The PDK used here is ASAP7 with modified .lib files: the timing, capacitance and power values were changed, while the .lef, .gds and wire RC files are unchanged. All results below are for the modified .lib, and differ from what the original PDK gives.

File: config.mk
export PLATFORM = asap7
export DESIGN_NAME = mult_div_unit
export DESIGN_NICKNAME = d
export VERILOG_FILES = /design/src/rtl/cpu_pkg.sv /design/src/rtl/mult_div_unit_div_core.sv /design/src/rtl/mult_div_unit.sv
export SDC_FILE = /design/constraint.sdc
export NUM_CORES = 1
export LEC_CHECK = 0
export CORE_AREA = 1.2 1.2 25.7 25.9
export CORNER = TC
export CTS_CLUSTER_SIZE = 16
export DETAILED_ROUTE_END_ITERATION = 10
export DIE_AREA = 0 0 26.9 27.1
export DONT_BUFFER_PORTS = 1
export PLACE_DENSITY = 0.74
export RECOVER_POWER = 100
export SETUP_SLACK_MARGIN = 5.0
export SYNTH_ARGS = -nofsm -noshare
export SYNTH_HDL_FRONTEND = slang
export SYNTH_SLANG_ARGS = --single-unit
export TC_NLDM_LIB_FILES = /design/modified/asap7sc7p5t_AO_RVT_TT_nldm_211120.lib /design/modified/asap7sc7p5t_INVBUF_RVT_TT_nldm_220122.lib /design/modified/asap7sc7p5t_OA_RVT_TT_nldm_211120.lib /design/modified/asap7sc7p5t_SIMPLE_RVT_TT_nldm_211120.lib /design/modified/asap7sc7p5t_SEQ_RVT_TT_nldm_220123.lib
File: constraint.sdc
# times in ps, capacitances in fF
create_clock -name Clock -period 1020 [get_ports Clock]
set_clock_uncertainty 10 [all_clocks]
set_input_delay 51 -clock Clock [delete_from_list [all_inputs] [get_ports Clock]]
set_output_delay 51 -clock Clock [all_outputs]
set_load 1 [all_outputs]
File: src/rtl/cpu_pkg.sv
// cpu_pkg: shared encodings and defaults for the multiply/divide unit
package cpu_pkg;
    localparam int DEF_WIDTH = 32;
    localparam int DEF_CNT_W = 6;
    typedef enum logic [2:0] {S_IDLE, S_MULT, S_DIV, S_FIX, S_DONE} state_t;
    typedef enum logic {OP_MULT, OP_DIV} op_t;
endpackage

File: src/rtl/mult_div_unit_div_core.sv
// div_core: restoring unsigned divider, one quotient bit per enabled step
module div_core
    import cpu_pkg::*;
#(
    parameter int WIDTH = DEF_WIDTH
) (
    input  logic             clk,
    input  logic             rst_n,
    input  logic             load,
    input  logic             step,
    input  logic [WIDTH-1:0] dividend,
    input  logic [WIDTH-1:0] divisor,
    output logic [WIDTH-1:0] quo,
    output logic [WIDTH-1:0] rem
);
    logic [WIDTH-1:0] dvs;
    logic [WIDTH:0]   shifted;
    logic             ge;
    // trial subtraction of the divisor from the partial remainder with the next dividend bit
    always_comb begin
        shifted = {rem, quo[WIDTH-1]};
        ge      = shifted >= {1'b0, dvs};
    end
    // quotient register doubles as the dividend shifter
    always_ff @(posedge clk or negedge rst_n) begin
        if (!rst_n) begin
            quo <= '0;
            rem <= '0;
            dvs <= '0;
        end else if (load) begin
            quo <= dividend;
            rem <= '0;
            dvs <= divisor;
        end else if (step) begin
            quo <= {quo[WIDTH-2:0], ge};
            rem <= ge ? WIDTH'(shifted - {1'b0, dvs}) : shifted[WIDTH-1:0];
        end
    end
endmodule

File: src/rtl/mult_div_unit.sv
// mult_div_unit: iterative signed Booth multiplier and restoring divider producing Hi/Lo
module mult_div_unit
    import cpu_pkg::*;
#(
    parameter int WIDTH = DEF_WIDTH,
    parameter int CNT_W = DEF_CNT_W
) (
    input  logic             Clock,
    input  logic             Reset,
    input  logic             MultStart,
    input  logic             DivStart,
    input  logic [WIDTH-1:0] A,
    input  logic [WIDTH-1:0] B,
    output logic [WIDTH-1:0] Hi,
    output logic [WIDTH-1:0] Lo,
    output logic             Busy,
    output logic             Done,
    output logic             DivZero
);
    state_t             state, next_state;
    op_t                op;
    logic [CNT_W-1:0]   cnt;
    logic               a_neg, b_neg, zero_hit;
    logic [2*WIDTH+1:0] acc;
    logic [WIDTH-1:0]   mcand, a_mag, b_mag, quo, rem;
    logic [WIDTH:0]     booth_hi;
    logic               idle_like, take_mult, take_div, take_zero, last;
    // start arbitration and the Booth add/subtract on a guard-extended upper half
    always_comb begin
        idle_like = state == S_IDLE || state == S_DONE;
        take_mult = idle_like && MultStart;
        take_div  = idle_like && !MultStart && DivStart && B != '0;
        take_zero = idle_like && !MultStart && DivStart && B == '0;
        last      = cnt == CNT_W'(WIDTH - 1);
        a_mag     = A[WIDTH-1] ? -A : A;
        b_mag     = B[WIDTH-1] ? -B : B;
        booth_hi  = acc[2*WIDTH+1:WIDTH+1] +
                    (acc[1:0] == 2'b01 ? {mcand[WIDTH-1], mcand} :
                     acc[1:0] == 2'b10 ? -{mcand[WIDTH-1], mcand} : '0);
    end
    div_core #(.WIDTH(WIDTH)) u_div (
        .clk(Clock),
        .rst_n(Reset),
        .load(take_div),
        .step(state == S_DIV),
        .dividend(a_mag),
        .divisor(b_mag),
        .quo(quo),
        .rem(rem)
    );
    // state register
    always_ff @(posedge Clock or negedge Reset) begin
        if (!Reset) state <= S_IDLE;
        else state <= next_state;
    end
    // next-state: iterate WIDTH steps, one fix-up cycle, then a single done cycle
    always_comb begin
        next_state = state;
        case (state)
            S_IDLE, S_DONE: next_state = take_mult ? S_MULT : take_div ? S_DIV :
                                         take_zero ? S_DONE : S_IDLE;
            S_MULT:         next_state = last ? S_FIX : S_MULT;
            S_DIV:          next_state = last ? S_FIX : S_DIV;
            S_FIX:          next_state = S_DONE;
            default:        next_state = S_IDLE;
        endcase
    end
    // status outputs decoded from the state
    always_comb begin
        Busy    = state == S_MULT || state == S_DIV || state == S_FIX;
        Done    = state == S_DONE;
        DivZero = Done && zero_hit;
    end
    // operand capture, Booth shift and result fix-up; Hi/Lo only move in FIX
    always_ff @(posedge Clock or negedge Reset) begin
        if (!Reset) begin
            cnt      <= '0;
            op       <= OP_MULT;
            a_neg    <= 1'b0;
            b_neg    <= 1'b0;
            zero_hit <= 1'b0;
            acc      <= '0;
            mcand    <= '0;
            Hi       <= '0;
            Lo       <= '0;
        end else begin
            zero_hit <= take_zero;
            if (take_mult) begin
                cnt   <= '0;
                op    <= OP_MULT;
                acc   <= {{(WIDTH+1){1'b0}}, B, 1'b0};
                mcand <= A;
            end else if (take_div) begin
                cnt   <= '0;
                op    <= OP_DIV;
                a_neg <= A[WIDTH-1];
                b_neg <= B[WIDTH-1];
            end else if (state == S_MULT) begin
                cnt <= cnt + 1'b1;
                acc <= {booth_hi[WIDTH], booth_hi, acc[WIDTH:1]};
            end else if (state == S_DIV) begin
                cnt <= cnt + 1'b1;
            end else if (state == S_FIX) begin
                if (op == OP_MULT) begin
                    {Hi, Lo} <= acc[2*WIDTH:1];
                end else begin
                    Lo <= (a_neg ^ b_neg) ? -quo : quo;
                    Hi <= a_neg ? -rem : rem;
                end
            end
        end
    end
endmodule

File: asap7_excerpts/config.mk
# Some lines of asap7/config.mk
# The design's config.mk overrides what is set with ?=.
export DONT_USE_CELLS          = *x1p*_ASAP7* *xp*_ASAP7*
export DONT_USE_CELLS          += SDF* ICG*
export MIN_ROUTING_LAYER       ?= M2
export MIN_CLK_ROUTING_LAYER   ?= M4
export MAX_ROUTING_LAYER       ?= M7
File: asap7_excerpts/tech.lef
# Some lines of asap7/lef/asap7_tech_1x_201209.lef
LAYER M2
  TYPE ROUTING ;
  DIRECTION HORIZONTAL ;
  WIDTH 0.018 ;
  PITCH 0.045 0.036 ;
END M2
LAYER M3
  TYPE ROUTING ;
  DIRECTION VERTICAL ;
  PITCH 0.036 ;
  WIDTH 0.018 ;
END M3
LAYER M4
  TYPE ROUTING ;
  DIRECTION HORIZONTAL ;
  PITCH 0.048 ;
  WIDTH 0.024 ;
END M4
LAYER M5
  TYPE ROUTING ;
  DIRECTION VERTICAL ;
  PITCH 0.048 ;
  WIDTH 0.024 ;
END M5
LAYER M6
  TYPE ROUTING ;
  DIRECTION HORIZONTAL ;
  PITCH 0.064 ;
  WIDTH 0.032 ;
END M6
LAYER M7
  TYPE ROUTING ;
  DIRECTION VERTICAL ;
  PITCH 0.064 ;
  WIDTH 0.032 ;
  TYPE ROUTING ;
  DIRECTION VERTICAL ;
END M7
# Some lines of asap7/lef/asap7sc7p5t_28_R_1x_220121a.lef
SITE asap7sc7p5t
  CLASS CORE ;
  SIZE 0.054 BY 0.270 ;
END asap7sc7p5t
File: asap7_excerpts/setRC.tcl
# Some lines of asap7/setRC.tcl
# Resistance in kohm and capacitance in fF, per um of wire. Final timing uses extracted values instead.
set_layer_rc -layer M2 -resistance 4.62311E-02 -capacitance 1.84542E-01
set_layer_rc -layer M3 -resistance 3.63251E-02 -capacitance 1.53955E-01
set_layer_rc -layer M4 -resistance 2.03083E-02 -capacitance 1.89434E-01
set_layer_rc -layer M5 -resistance 1.93005E-02 -capacitance 1.71593E-01
set_layer_rc -layer M6 -resistance 1.18619E-02 -capacitance 1.76146E-01
set_layer_rc -layer M7 -resistance 1.25311E-02 -capacitance 1.47030E-01
set_wire_rc -signal -resistance 3.23151E-02 -capacitance 1.73323E-01
set_wire_rc -clock -resistance 5.13971E-02 -capacitance 1.44549E-01
File: asap7_excerpts/modified/cells.lib
/* modified .lib (not the original values) */
/* An excerpt, not the whole library; the values are the modified ones that the flow read. Cells:
   for some kinds of gate, the type with the most instances after synthesis. Some cells of the worst
   setup path after layout are included. Some of that path's arcs have their delay table, with only
   the index points near the path's slews and loads. Of an arc's conditions, only those that set its
   delay on the path are kept. Further tables are examples, with their first few index points only.
   All files have the units and conditions of the first. Other cells, attributes and tables are
   omitted. */
/* /design/modified/asap7sc7p5t_AO_RVT_TT_nldm_211120.lib (modified) */
library (asap7sc7p5t_AO_RVT_TT_nldm_211120) {
  delay_model : table_lookup;
  capacitive_load_unit (1,ff);
  leakage_power_unit : "1pW";
  time_unit : "1ps";
  voltage_unit : "1V";
  nom_voltage : 0.7;
  lu_table_template (delay_template_7x7_x1) {
    variable_1 : input_net_transition;
    variable_2 : total_output_net_capacitance;
  }
  power_lut_template (power_template_7x7_x1) {
    variable_1 : input_transition_time;
    variable_2 : total_output_net_capacitance;
  }
  cell (AO21x1_ASAP7_75t_R) {
    area : 0.08748;
    leakage_power () {
      value : 240.239;
    }
    pin (Y) {
      direction : output;
      function : "(A1 * A2) + (B)";
      internal_power () {
        related_pin : "B";
        when : "(!A1 * !A2)";
        rise_power (power_template_7x7_x1) {
          index_1 ("5, 10");
          index_2 ("0.72, 1.44, 2.88");
          values ( \
            "0.0616539, 0.0641269, 0.0661515", \
            "0.0591163, 0.0614496, 0.0635486" \
          );
        }
      }
    }
    pin (A1) {
      direction : input;
      capacitance : 0.550465;
    }
    pin (A2) {
      direction : input;
      capacitance : 0.56432;
    }
    pin (B) {
      direction : input;
      capacitance : 0.56503;
    }
  }
  cell (AOI211x1_ASAP7_75t_R) {
    area : 0.17496;
    pin (Y) {
      direction : output;
      function : "(!A1 * !B * !C) + (!A2 * !B * !C)";
      timing () {
        related_pin : "A2";
        timing_sense : negative_unate;
        timing_type : combinational;
        cell_fall (delay_template_7x7_x1) {
          index_1 ("20, 40, 80");
          index_2 ("1.44, 2.88");
          values ( \
            "42.2478, 57.2676", \
            "54.0143, 69.0684", \
            "71.2984, 90.2989" \
          );
        }
      }
    }
    pin (A1) {
      direction : input;
      capacitance : 0.813138;
    }
    pin (A2) {
      direction : input;
      capacitance : 0.896007;
    }
    pin (B) {
      direction : input;
      capacitance : 0.871865;
    }
    pin (C) {
      direction : input;
      capacitance : 0.954548;
    }
  }
}
/* /design/modified/asap7sc7p5t_INVBUF_RVT_TT_nldm_220122.lib (modified) */
library (asap7sc7p5t_INVBUF_RVT_TT_nldm_211120) {
  lu_table_template (delay_template_7x7_x1) {
    variable_1 : input_net_transition;
    variable_2 : total_output_net_capacitance;
  }
  cell (BUFx2_ASAP7_75t_R) {
    area : 0.0729;
    leakage_power () {
      value : 197.818;
    }
    pin (Y) {
      direction : output;
      function : "A";
    }
    pin (A) {
      direction : input;
      capacitance : 0.614421;
    }
  }
  cell (BUFx3_ASAP7_75t_R) {
    area : 0.08748;
    pin (Y) {
      direction : output;
      function : "A";
      timing () {
        related_pin : "A";
        timing_sense : positive_unate;
        timing_type : combinational;
        cell_rise (delay_template_7x7_x1) {
          index_1 ("80, 160");
          index_2 ("11.52, 23.04");
          values ( \
            "67.8717, 89.8641", \
            "81.92, 103.837" \
          );
        }
      }
    }
    pin (A) {
      direction : input;
      capacitance : 0.724028;
    }
  }
  cell (INVx1_ASAP7_75t_R) {
    area : 0.04374;
    leakage_power () {
      value : 72.1339;
    }
    pin (Y) {
      direction : output;
      function : "!A";
      timing () {
        related_pin : "A";
        timing_sense : negative_unate;
        timing_type : combinational;
        cell_rise (delay_template_7x7_x1) {
          index_1 ("5, 10");
          index_2 ("0.72, 1.44, 2.88");
          values ( \
            "10.8442, 15.4508, 24.4535", \
            "13.658, 18.237, 27.1813" \
          );
        }
      }
    }
    pin (A) {
      direction : input;
      capacitance : 0.526939;
    }
  }
}
/* /design/modified/asap7sc7p5t_OA_RVT_TT_nldm_211120.lib (modified) */
library (asap7sc7p5t_OA_RVT_TT_nldm_211120) {
  lu_table_template (delay_template_7x7_x1) {
    variable_1 : input_net_transition;
    variable_2 : total_output_net_capacitance;
  }
  cell (OA21x2_ASAP7_75t_R) {
    area : 0.10206;
    leakage_power () {
      value : 240.06;
    }
    pin (Y) {
      direction : output;
      function : "(A1 * B) + (A2 * B)";
    }
    pin (A1) {
      direction : input;
      capacitance : 0.599059;
    }
    pin (A2) {
      direction : input;
      capacitance : 0.631682;
    }
    pin (B) {
      direction : input;
      capacitance : 0.618466;
    }
  }
  cell (OA221x2_ASAP7_75t_R) {
    area : 0.23328;
    pin (Y) {
      direction : output;
      function : "(A1 * B1 * C) + (A1 * B2 * C) + (A2 * B1 * C) + (A2 * B2 * C)";
      timing () {
        related_pin : "B1";
        timing_sense : positive_unate;
        timing_type : combinational;
        when : "(A1 * !A2 * !B2 * C)";
        cell_fall (delay_template_7x7_x1) {
          index_1 ("20, 40");
          index_2 ("1.44, 2.88");
          values ( \
            "43.5757, 48.4494", \
            "49.8253, 54.6923" \
          );
        }
      }
    }
    pin (A1) {
      direction : input;
      capacitance : 0.935338;
    }
    pin (A2) {
      direction : input;
      capacitance : 1.00236;
    }
    pin (B1) {
      direction : input;
      capacitance : 0.915402;
    }
    pin (B2) {
      direction : input;
      capacitance : 0.985559;
    }
    pin (C) {
      direction : input;
      capacitance : 0.969974;
    }
  }
}
/* /design/modified/asap7sc7p5t_SIMPLE_RVT_TT_nldm_211120.lib (modified) */
library (asap7sc7p5t_SIMPLE_RVT_TT_nldm_211120) {
  lu_table_template (delay_template_7x7_x1) {
    variable_1 : input_net_transition;
    variable_2 : total_output_net_capacitance;
  }
  power_lut_template (power_template_7x7_x1) {
    variable_1 : input_transition_time;
    variable_2 : total_output_net_capacitance;
  }
  cell (AND2x2_ASAP7_75t_R) {
    area : 0.08748;
    leakage_power () {
      value : 169.258;
    }
    pin (Y) {
      direction : output;
      function : "(A * B)";
      timing () {
        related_pin : "A";
        timing_sense : positive_unate;
        timing_type : combinational;
        cell_fall (delay_template_7x7_x1) {
          index_1 ("20, 40, 80");
          index_2 ("1.44, 2.88");
          values ( \
            "42.9591, 48.2182", \
            "54.1817, 59.5923", \
            "70.9962, 76.8059" \
          );
        }
      }
    }
    pin (A) {
      direction : input;
      capacitance : 0.604158;
    }
    pin (B) {
      direction : input;
      capacitance : 0.657902;
    }
  }
  cell (MAJx2_ASAP7_75t_R) {
    area : 0.13122;
    leakage_power () {
      value : 206.473;
    }
    pin (Y) {
      direction : output;
      function : "(A * B) + (A * C) + (B * C)";
      timing () {
        related_pin : "A";
        timing_sense : positive_unate;
        timing_type : combinational;
        cell_rise (delay_template_7x7_x1) {
          index_1 ("5, 10");
          index_2 ("1.44, 2.88, 5.76");
          values ( \
            "24.6413, 29.0139, 36.4381", \
            "26.3187, 30.6826, 38.1064" \
          );
        }
      }
    }
    pin (A) {
      direction : input;
      capacitance : 0.764951;
    }
    pin (B) {
      direction : input;
      capacitance : 1.44347;
    }
    pin (C) {
      direction : input;
      capacitance : 1.22753;
    }
  }
  cell (NAND2x1_ASAP7_75t_R) {
    area : 0.08748;
    leakage_power () {
      value : 101.271;
    }
    pin (Y) {
      direction : output;
      function : "(!A) + (!B)";
      timing () {
        related_pin : "A";
        timing_sense : negative_unate;
        timing_type : combinational;
        cell_rise (delay_template_7x7_x1) {
          index_1 ("5, 10, 20");
          index_2 ("0.72, 1.44");
          values ( \
            "20.0278, 25.7487", \
            "23.3385, 29.2472", \
            "30.3989, 36.1962" \
          );
        }
      }
    }
    pin (A) {
      direction : input;
      capacitance : 0.851557;
    }
    pin (B) {
      direction : input;
      capacitance : 0.851685;
    }
  }
  cell (NOR2x1_ASAP7_75t_R) {
    area : 0.08748;
    leakage_power () {
      value : 109.144;
    }
    pin (Y) {
      direction : output;
      function : "(!A * !B)";
      timing () {
        related_pin : "A";
        timing_sense : negative_unate;
        timing_type : combinational;
        cell_rise (delay_template_7x7_x1) {
          index_1 ("5, 10");
          index_2 ("0.72, 1.44, 2.88");
          values ( \
            "12.3449, 16.0767, 23.4285", \
            "14.3448, 18.1061, 25.4961" \
          );
        }
      }
    }
    pin (A) {
      direction : input;
      capacitance : 1.21165;
    }
    pin (B) {
      direction : input;
      capacitance : 1.23079;
    }
  }
  cell (OR3x1_ASAP7_75t_R) {
    area : 0.08748;
    leakage_power () {
      value : 165.961;
    }
    pin (Y) {
      direction : output;
      function : "(A) + (B) + (C)";
    }
    pin (A) {
      direction : input;
      capacitance : 0.526443;
    }
    pin (B) {
      direction : input;
      capacitance : 0.492225;
    }
    pin (C) {
      direction : input;
      capacitance : 0.49248;
    }
  }
  cell (OR4x1_ASAP7_75t_R) {
    area : 0.10206;
    pin (Y) {
      direction : output;
      function : "(A) + (B) + (C) + (D)";
      timing () {
        related_pin : "A";
        timing_sense : positive_unate;
        timing_type : combinational;
        cell_fall (delay_template_7x7_x1) {
          index_1 ("20, 40");
          index_2 ("0.72, 1.44");
          values ( \
            "70.7954, 79.0752", \
            "82.4326, 90.6537" \
          );
        }
      }
    }
    pin (A) {
      direction : input;
      capacitance : 0.530596;
    }
    pin (B) {
      direction : input;
      capacitance : 0.491151;
    }
    pin (C) {
      direction : input;
      capacitance : 0.487522;
    }
    pin (D) {
      direction : input;
      capacitance : 0.504836;
    }
  }
  cell (TIEHIx1_ASAP7_75t_R) {
    area : 0.04374;
    leakage_power () {
      value : 1.4117;
    }
    pin (H) {
      direction : output;
      function : "1";
    }
  }
  cell (XNOR2x2_ASAP7_75t_R) {
    area : 0.16038;
    leakage_power () {
      value : 454.151;
    }
    pin (Y) {
      direction : output;
      function : "(A * B) + (!A * !B)";
      internal_power () {
        related_pin : "B";
        when : "!A";
        rise_power (power_template_7x7_x1) {
          index_1 ("5, 10, 20");
          index_2 ("1.44, 2.88");
          values ( \
            "0.426031, 0.43285", \
            "0.422587, 0.429123", \
            "0.417515, 0.424051" \
          );
        }
      }
    }
    pin (A) {
      direction : input;
      capacitance : 1.22555;
    }
    pin (B) {
      direction : input;
      capacitance : 1.18484;
    }
  }
  cell (XOR2x2_ASAP7_75t_R) {
    area : 0.16038;
    pin (Y) {
      direction : output;
      function : "(A * !B) + (!A * B)";
      timing () {
        related_pin : "B";
        timing_sense : negative_unate;
        timing_type : combinational;
        when : "A";
        cell_rise (delay_template_7x7_x1) {
          index_1 ("10, 20");
          index_2 ("1.44, 2.88, 5.76");
          values ( \
            "42.5009, 47.2012, 55.2487", \
            "46.7969, 51.4966, 59.568" \
          );
        }
      }
    }
    pin (A) {
      direction : input;
      capacitance : 1.16025;
    }
    pin (B) {
      direction : input;
      capacitance : 1.22476;
    }
  }
}
/* /design/modified/asap7sc7p5t_SEQ_RVT_TT_nldm_220123.lib (modified) */
library (asap7sc7p5t_SEQ_RVT_TT_nldm_220123) {
  lu_table_template (delay_template_7x7) {
    variable_1 : input_net_transition;
    variable_2 : total_output_net_capacitance;
  }
  power_lut_template (passive_power_template_7x1) {
    variable_1 : input_transition_time;
  }
  cell (DFFASRHQNx1_ASAP7_75t_R) {
    area : 0.37908;
    leakage_power () {
      value : 279.898;
    }
    pin (QN) {
      direction : output;
      function : "IQN";
      timing () {
        related_pin : "CLK";
        timing_sense : non_unate;
        timing_type : rising_edge;
        cell_rise (delay_template_7x7) {
          index_1 ("20, 40");
          index_2 ("1.44, 2.88");
          values ( \
            "89.274, 101.636", \
            "97.3407, 109.719" \
          );
        }
      }
    }
    pin (CLK) {
      direction : input;
      capacitance : 0.564737;
      internal_power () {
        when : "(!D * !RESETN * !SETN * !QN)";
        rise_power (passive_power_template_7x1) {
          index_1 ("5, 10");
          values ( \
            "0.264344, 0.261467" \
          );
        }
      }
    }
    pin (D) {
      direction : input;
      capacitance : 0.685248;
    }
    pin (RESETN) {
      direction : input;
      capacitance : 0.902544;
    }
    pin (SETN) {
      direction : input;
      capacitance : 1.31693;
    }
    ff (IQN,IQNN) {
      clear : "!SETN";
      clocked_on : "CLK";
      next_state : "!D";
      preset : "!RESETN";
    }
  }
}
# results with the modified .lib
# After elaboration in Yosys (flattened, before gate mapping)
# Index checks and enable logic that the tools add are counted.
[word_totals]
regBits = 271
latch_bits = 0
ramBits = 0
mem_bits_ro = 0
in_bits = 68
word_cells = 84
n_memories = 0
[classes]
addsub = 8
mul = 0
div = 0
n_lt_le_gt_ge = 1
eq_ne = 8
shift = 0
mux = 28
bitwise = 5
n_reduce_logical = 21
[op_table]
columns = ["operator", "count"]
rows = [
  ["32-bit two-way mux", 11],
  ["66-bit two-way mux", 3],
  ["32-bit negation", 4],
  ["33-bit two-way mux", 2],
  ["33-bit adder", 1],
  ["33-bit by 32-bit greater-or-equal comparator with 1-bit output", 1],
  ["33-bit negation", 1],
  ["32-bit logical NOT", 1],
  ["32-bit nonzero test", 1],
  ["32-bit subtractor", 1],
  ["6-bit two-way mux", 4],
  ["3-bit one-hot mux with 4 select lines", 1],
  ["3-bit two-way mux", 3],
  ["6-bit by 1-bit adder with 6-bit output (second input constant)", 1],
  ["3-bit by 2-bit == test with 1-bit output (second input constant)", 2],
  ["6-bit by 5-bit == test with 1-bit output (second input constant)", 1],
  ["1-bit logical AND", 6],
  ["2-bit nonzero test", 3],
  ["5-bit AND reduction", 1],
  ["1-bit inverter", 4],
  ["2-bit AND reduction", 2],
  ["4-bit nonzero test", 1],
  ["3-bit by 1-bit == test with 1-bit output (second input constant)", 1],
  ["3-bit == test (second input constant)", 1],
  ["10 further kinds", 14],
]

# Longest topological paths before layout
[depth]
depth_word = 9
mapped_depth = 17
mapped_depth_nobuf = 14

# Modules after synthesis
# From an unflattened synthesis, not the netlist that was laid out.
[hier_totals]
hier_cells = 2443
hier_area_um2 = 323.414
[modules_own_cells]
columns = ["mod", "instances", "cells_per_inst", "area_per_inst_um2", "seq_area_each_um2"]
rows = [
  ["mult_div_unit", 1, 1691, 221.397, 65.960],
  ["div_core", 1, 752, 102.016, 36.392],
]

# Worst setup path after synthesis
# Ideal clock, no wire load.
[synth_timing]
path_type = "input to register"
startpoint = "input port B[4]"
endpoint = "register u_div.quo[8]"
setup_time_ps = 41.1
t_arrival_ps = 1008.9
required_ps = 968.9
setup_slack_ps = -40.0
path_stages = 13
path_cell_list = "OR5x1 > OR5x1 > OR4x1 > OR2x2 > OR5x1 > OR4x1 > NOR2x1 > AO21x1 > BUFx5 > NAND2x2 > BUFx6f > OAI22x1 > AO21x1"
[synth_via]
elab_chain_cells = 3
[synth_rtl]
columns = ["item", "line_no", "rtl"]
rows = [
  ["from (decl)", "mult_div_unit.sv:13", "input logic [WIDTH-1:0] B,"],
  ["32-bit nonzero test (*)", "mult_div_unit.sv:32", "take_div = idle_like && !MultStart && DivStart && B != '0;"],
  ["1-bit logical AND (*)", "mult_div_unit.sv:32", ""],
  ["32-bit two-way mux or 2-bit nonzero test (tied branches)", "n/a", ""],
  ["to (signal assigned)", "mult_div_unit_div_core.sv:31", "quo <= dividend;"],
  ["to (signal assigned)", "mult_div_unit_div_core.sv:35", "quo <= {quo[WIDTH-2:0], ge};"],
  ["to (decl)", "mult_div_unit_div_core.sv:13", "output logic [WIDTH-1:0] quo,"],
]
# Every way passes the cells marked *; elsewhere a longest branch is shown, timed or not.
# A chain may end at the register's enable or synchronous reset.

# Worst setup path in the final report
[layout_timing]
startpoint = "register mcand[0]"
endpoint = "register acc[59]"
[layout_via]
elab_chain_cells = 7
[layout_rtl]
columns = ["item", "line_no", "rtl"]
rows = [
  ["from (decl)", "mult_div_unit.sv:25", "logic [WIDTH-1:0] mcand, a_mag, b_mag, quo, rem;"],
  ["from (signal assigned)", "mult_div_unit.sv:83", "mcand <= '0;"],
  ["from (signal assigned)", "mult_div_unit.sv:92", "mcand <= A;"],
  ["33-bit negation", "mult_div_unit.sv:39", "acc[1:0] == 2'b10 ? -{mcand[WIDTH-1], mcand} : '0);"],
  ["33-bit two-way mux", "mult_div_unit.sv:39", ""],
  ["33-bit two-way mux (*)", "mult_div_unit.sv:38", "(acc[1:0] == 2'b01 ? {mcand[WIDTH-1], mcand} :"],
  ["33-bit adder (*)", "mult_div_unit.sv:37", "booth_hi = acc[2*WIDTH+1:WIDTH+1] +"],
  ["66-bit two-way mux (*)", "mult_div_unit.sv:98", "end else if (state == S_MULT) begin"],
  ["66-bit two-way mux (*)", "mult_div_unit.sv:93", "end else if (take_div) begin"],
  ["66-bit two-way mux (*)", "mult_div_unit.sv:88", "if (take_mult) begin"],
  ["to (signal assigned)", "mult_div_unit.sv:91", "acc <= {{(WIDTH+1){1'b0}}, B, 1'b0};"],
  ["to (signal assigned)", "mult_div_unit.sv:100", "acc <= {booth_hi[WIDTH], booth_hi, acc[WIDTH:1]};"],
  ["to (decl)", "mult_div_unit.sv:24", "logic [2*WIDTH+1:0] acc;"],
]
# Every way passes the cells marked *; elsewhere a longest branch is shown, timed or not. The select of a mux whose other input is x is not followed.

# The excerpt's cells in the synthesized netlist
[synth_cells_by_type]
columns = ["lib_cell", "count", "total_area_um2"]
rows = [
  ["DFFASRHQNx1", 270, 102.352],
  ["INVx1", 211, 9.229],
  ["AO21x1", 199, 17.409],
  ["XNOR2x2", 183, 29.350],
  ["NAND2x1", 154, 13.472],
  ["BUFx2", 149, 10.862],
  ["AND2x2", 125, 10.935],
  ["OR3x1", 119, 10.410],
  ["OA21x2", 100, 10.206],
  ["NOR2x1", 61, 5.336],
  ["MAJx2", 46, 6.036],
  ["XOR2x2", 37, 5.934],
  ["OR4x1", 35, 3.572],
  ["AOI211x1", 9, 1.575],
  ["BUFx3", 2, 0.175],
  ["OA221x2", 1, 0.233],
  ["TIEHIx1", 1, 0.044],
  ["other types (31)", 678, 82.304],
  ["all cells", 2380, 319.433],
]

# Slew, load and delay along the final worst setup path
# With extracted wires. A load is pins plus wire; the timer also models wire resistance, so a delay can differ from the table's value at that load.
[layout_launch]
path_type = "register to register"
launch_clock_arrival_ps = 143.0
[layout_path_arcs]
columns = ["lib_cell", "arc", "edge_in_out", "input_wire_delay_ps", "in_slew_ps", "output_load_fF", "arc_delay_ps", "t_out_ps"]
rows = [
  ["DFFASRHQNx1", "CLK -> QN", "rise -> rise", 0.0, 22.1, 1.64, 91.8, 234.8],
  ["AND4x1", "A -> Y", "rise -> rise", 0.2, 40.9, 5.71, 98.7, 333.6],
  ["BUFx3", "A -> Y", "rise -> rise", 1.2, 99.8, 14.24, 75.7, 410.5],
  ["AND5x1", "A -> Y", "rise -> rise", 2.3, 70.4, 1.65, 89.8, 502.6],
  ["AOI211x1", "A2 -> Y", "rise -> fall", 0.1, 43.0, 1.59, 56.9, 559.5],
  ["OR3x1", "B -> Y", "fall -> fall", 0.2, 77.7, 1.39, 92.0, 651.7],
  ["AO32x1", "B2 -> Y", "fall -> fall", 0.1, 36.5, 2.05, 79.3, 731.1],
  ["OR4x1", "A -> Y", "fall -> fall", 0.2, 38.5, 1.17, 86.7, 818.0],
  ["OA221x2", "B1 -> Y", "fall -> fall", 0.1, 35.3, 1.91, 49.9, 868.0],
  ["AO21x1", "A1 -> Y", "fall -> fall", 0.3, 19.2, 2.35, 54.1, 922.4],
  ["AND2x2", "A -> Y", "fall -> fall", 0.5, 37.7, 2.05, 55.1, 978.0],
  ["OA21x2", "A2 -> Y", "fall -> fall", 0.1, 21.8, 1.28, 35.2, 1013.3],
  ["XOR2x2", "B -> Y", "fall -> rise", 0.1, 13.8, 0.44, 40.9, 1054.3],
  ["AO22x1", "B1 -> Y", "rise -> rise", 0.0, 11.9, 0.73, 39.2, 1093.6],
]
[layout_path_end]
t_arrival_ps = 1093.6
required_ps = 1123.7
setup_slack_ps = 30.0

# results with the modified .lib
==> out/metrics.cfg <==
[global_routing]
grt_max_degree = 115
grt_first_pass_wirelength_mm = 12.8
grt_pass1_vias = 22600
gr-total-overflow = 0
grtUsageTotal_pct = 13.6

[outcome]
violations = max-capacitance violations, max-slew violations
status = finished with violations

[place]
port_buffers = 0
gp_congestion = 0.634
dp_hpwl_mm = 6.13
dp_slack_ps = 16.7

[synthesis]
synth_top_area_share_pct = 32.0
synth.avg_cell_area_um2 = 0.134
synthDistinctLibCells = 48
synth_ff_type = DFFASRHQNx1
ys_seq_area_share_pct = 32.0
synth-seq-cells = 270
ys_warn_count = 1
synthCells = 2380
synth-async-reset-ratio_pct = 100
syn_area_um2 = 319
synth_area_leader_cell = DFFASRHQNx1
synthTopCellsByArea = DFFASRHQNx1 32%, XNOR2x2 9.2%, AO21x1 5.4%

[critical_path]
crit_fanout = 16
startpoint_type = register
endpoint_kind = register
crit_type = register to register
crit_arrival_ps = 1094
worstPathRequired_ps = 1124

[cts]
cts-buffers-inserted = 20
cts_root_buf = BUFx8
cts_tree = done
insertion_delay_ps = 145
cts.path.max_buffers = 3
path_clk_slew_ps = 22
clkSinkCount = 270
h-tree-depth = 1

[routing]
first_iter_violations = 732
vias = 25800
wire_per_inst_um = 2.79
wl_m2_mm = 2.81
routed_via_density = 8.44
drtPass1Iterations = 4
drc = 0
detail-route-antenna-nets = 0
wl_m4_mm = 1.18
wl_m3_mm = 4.33
routed_wl_mm = 8.52

[sta]
worst_pin_slew_ps = 914
max_freq_ghz = 1.01
timing.final.crit_period_ps = 990
maxSlewHeadroom_pct = -186
worst_slack_ps = 30.0
setup-tns-final_ps = 0
rsz0062_at_grt = no
hold_viol_final = 0
slew_violations = 295
setup_viol = 0
finalCritPeriodShare_pct = 97.1

[die]
placementRows = 90
ios = 135
core_um2 = 593
start_util_pct = 53.9
die-area_um2 = 729
die_h_um = 27.1
die_w_um = 26.9

[pwr]
p_per_area_nw_per_um2 = 6920
p_leak_nw = 381
vdd_ir_drop_max_mv = 2.36

[finish]
fin_nets = 2947
diodes = 0
final_layout_size_suffix_gt1_share_pct = 37.8
area_growth_pct = 12.4
final_util_pct = 60.5

[worst_hold_path]
hold_class = input pin to register

[run]
maxCapViolCount = 2

## layout make-up
| cell class | count | area (um2) |
|---|---|---|
| Fill cell | 2958 | 234 |
| Multi-Input combinational cell | 1744 | 196 |
| Sequential cell | 270 | 102 |
| Timing Repair Buffer | 360 | 27.4 |
| Tie cell | 270 | 11.8 |
| Inverter | 211 | 9.29 |
| Clock buffer | 20 | 5.98 |
| Tap cell | 180 | 5.25 |
| Clock inverter | 3 | 0.525 |
## sequential cells by signal, summed over array words and instances (netlist names), 3 cells and up
signal / count
mcand: 32
u_div.dvs: 32
state: 3
cnt: 6
Hi: 32
u_div.quo: 32
acc: 65
u_div.rem: 32
Lo: 32
## per-stage QoR
| stage | instances | hold slack, ps | total power [W] | instance area, um2 |
|---|---|---|---|---|
| after CTS | 3055 | 0.341 | 0.00246 | 360 |
| after global placement | 2755 | 10.4 | 0.00214 | 333 |
| after floorplan | 2649 | 10.3 | 0.00194 | 331 |
| after global routing | 3058 | 0.108 | 0.00256 | 359 |
| after detailed placement | 2755 | 10.4 | 0.00216 | 333 |
| final | 3058 | 6.44 | 0.00248 | 359 |
## power breakdown
part / internal (W) / switching (W) / total (W)
registers: 0.000495 / 0.000189 / 0.000684
clock network: 0.000107 / 0.000133 / 0.000240
logic: 0.000659 / 0.000901 / 0.00156
## critical path: stages, from the launching register on
cell         delay [ps]
DFFASRHQNx1          92
AND4x1               99
BUFx3                76
AND5x1               90
AOI211x1             57
OR3x1                92
AO32x1               79
OR4x1                87
OA221x2              50
AO21x1               54
AND2x2               55
OA21x2               35
XOR2x2               41
AO22x1               39
## logic make-up (layout without fill, tap and decap cells)
group / after synthesis / after routing / synth area share (%)
AOI/OAI and AO/OA: 731 / 731 / 26.9
xor gates and xnor gates: 220 / 220 / 11.0
adders and majority gates: 48 / 48 / 2.02
buffers and inverters: 365 / 594 / 6.47
DFF: 270 / 270 / 32.0
other: 1 / 270 / 0.0137
and+or+nand+nor: 745 / 745 / 21.6
## timing repair
item / 4_1_cts / 5_1_grt
setup buffers: 0 / 0
setup endpoints to repair: 0 / 1
hold buffers: 277 / 3
endpoints found under the hold margin: 288 / 3
## metal layers
metal	share of wire (%)	vias to the layer above	track usage [%]
M4	14	170	3.01
M7	0	-	0
M3	51	2241	29.0
M2	33	14300	32.0
M1	-	9104	-
M5	2.3	0	2.14
M6	0	0	0
## cell usage after synthesis, types with 8 or more instances
master and n:
AO211x2 8, DFFASRHQNx1 270, INVx1 211, OAI21x1 77, AO21x1 199, AO221x1 26
XNOR2x2 183, NAND2x1 154, AO31x2 15, BUFx2 149, OA31x2 14, XOR2x2 37
NOR2x1 61, OR2x2 57, OA22x2 18, AND2x2 125, MAJx2 46, OR4x1 35
OR3x1 119, AO32x1 27, AOI211x1 9, AND4x1 51, OA21x2 100, AOI21x1 73
OR5x1 13, OA211x2 89, AO22x1 33, AND3x1 92, NAND3x1 12, AND5x1 17
OAI22x1 30
## cell usage in the layout, fill, tap and decap left out, types with 61 or more instances in the layout
master	instances
AND2x2	126
AND3x1	92
AO21x1	199
AOI21x1	73
BUFx2	301
DFFASRHQNx1	270
INVx1	210
NAND2x1	152
NOR2x1	61
OA211x2	89
OA21x2	100
OAI21x1	77
OR3x1	119
TIEHIx1	270
XNOR2x2	183
## path summary, 6_finish.rpt
check | end | cells past startpoint | from | slack [ps]
setup reg to reg | acc[59] | 13 | mcand[0] | 30
hold reg to reg | Lo[25] | 1 | Lo[25] | 82
hold / removal | mcand[23] | 4 | A[23] | 6
max in group asynchronous | mcand[2] | 8 | Reset | 164
setup / recovery | acc[59] | 13 | mcand[0] | 30
min in group asynchronous | Lo[20] | 7 | Reset | 19
Note: power is estimated with default switching activity, not from simulation.
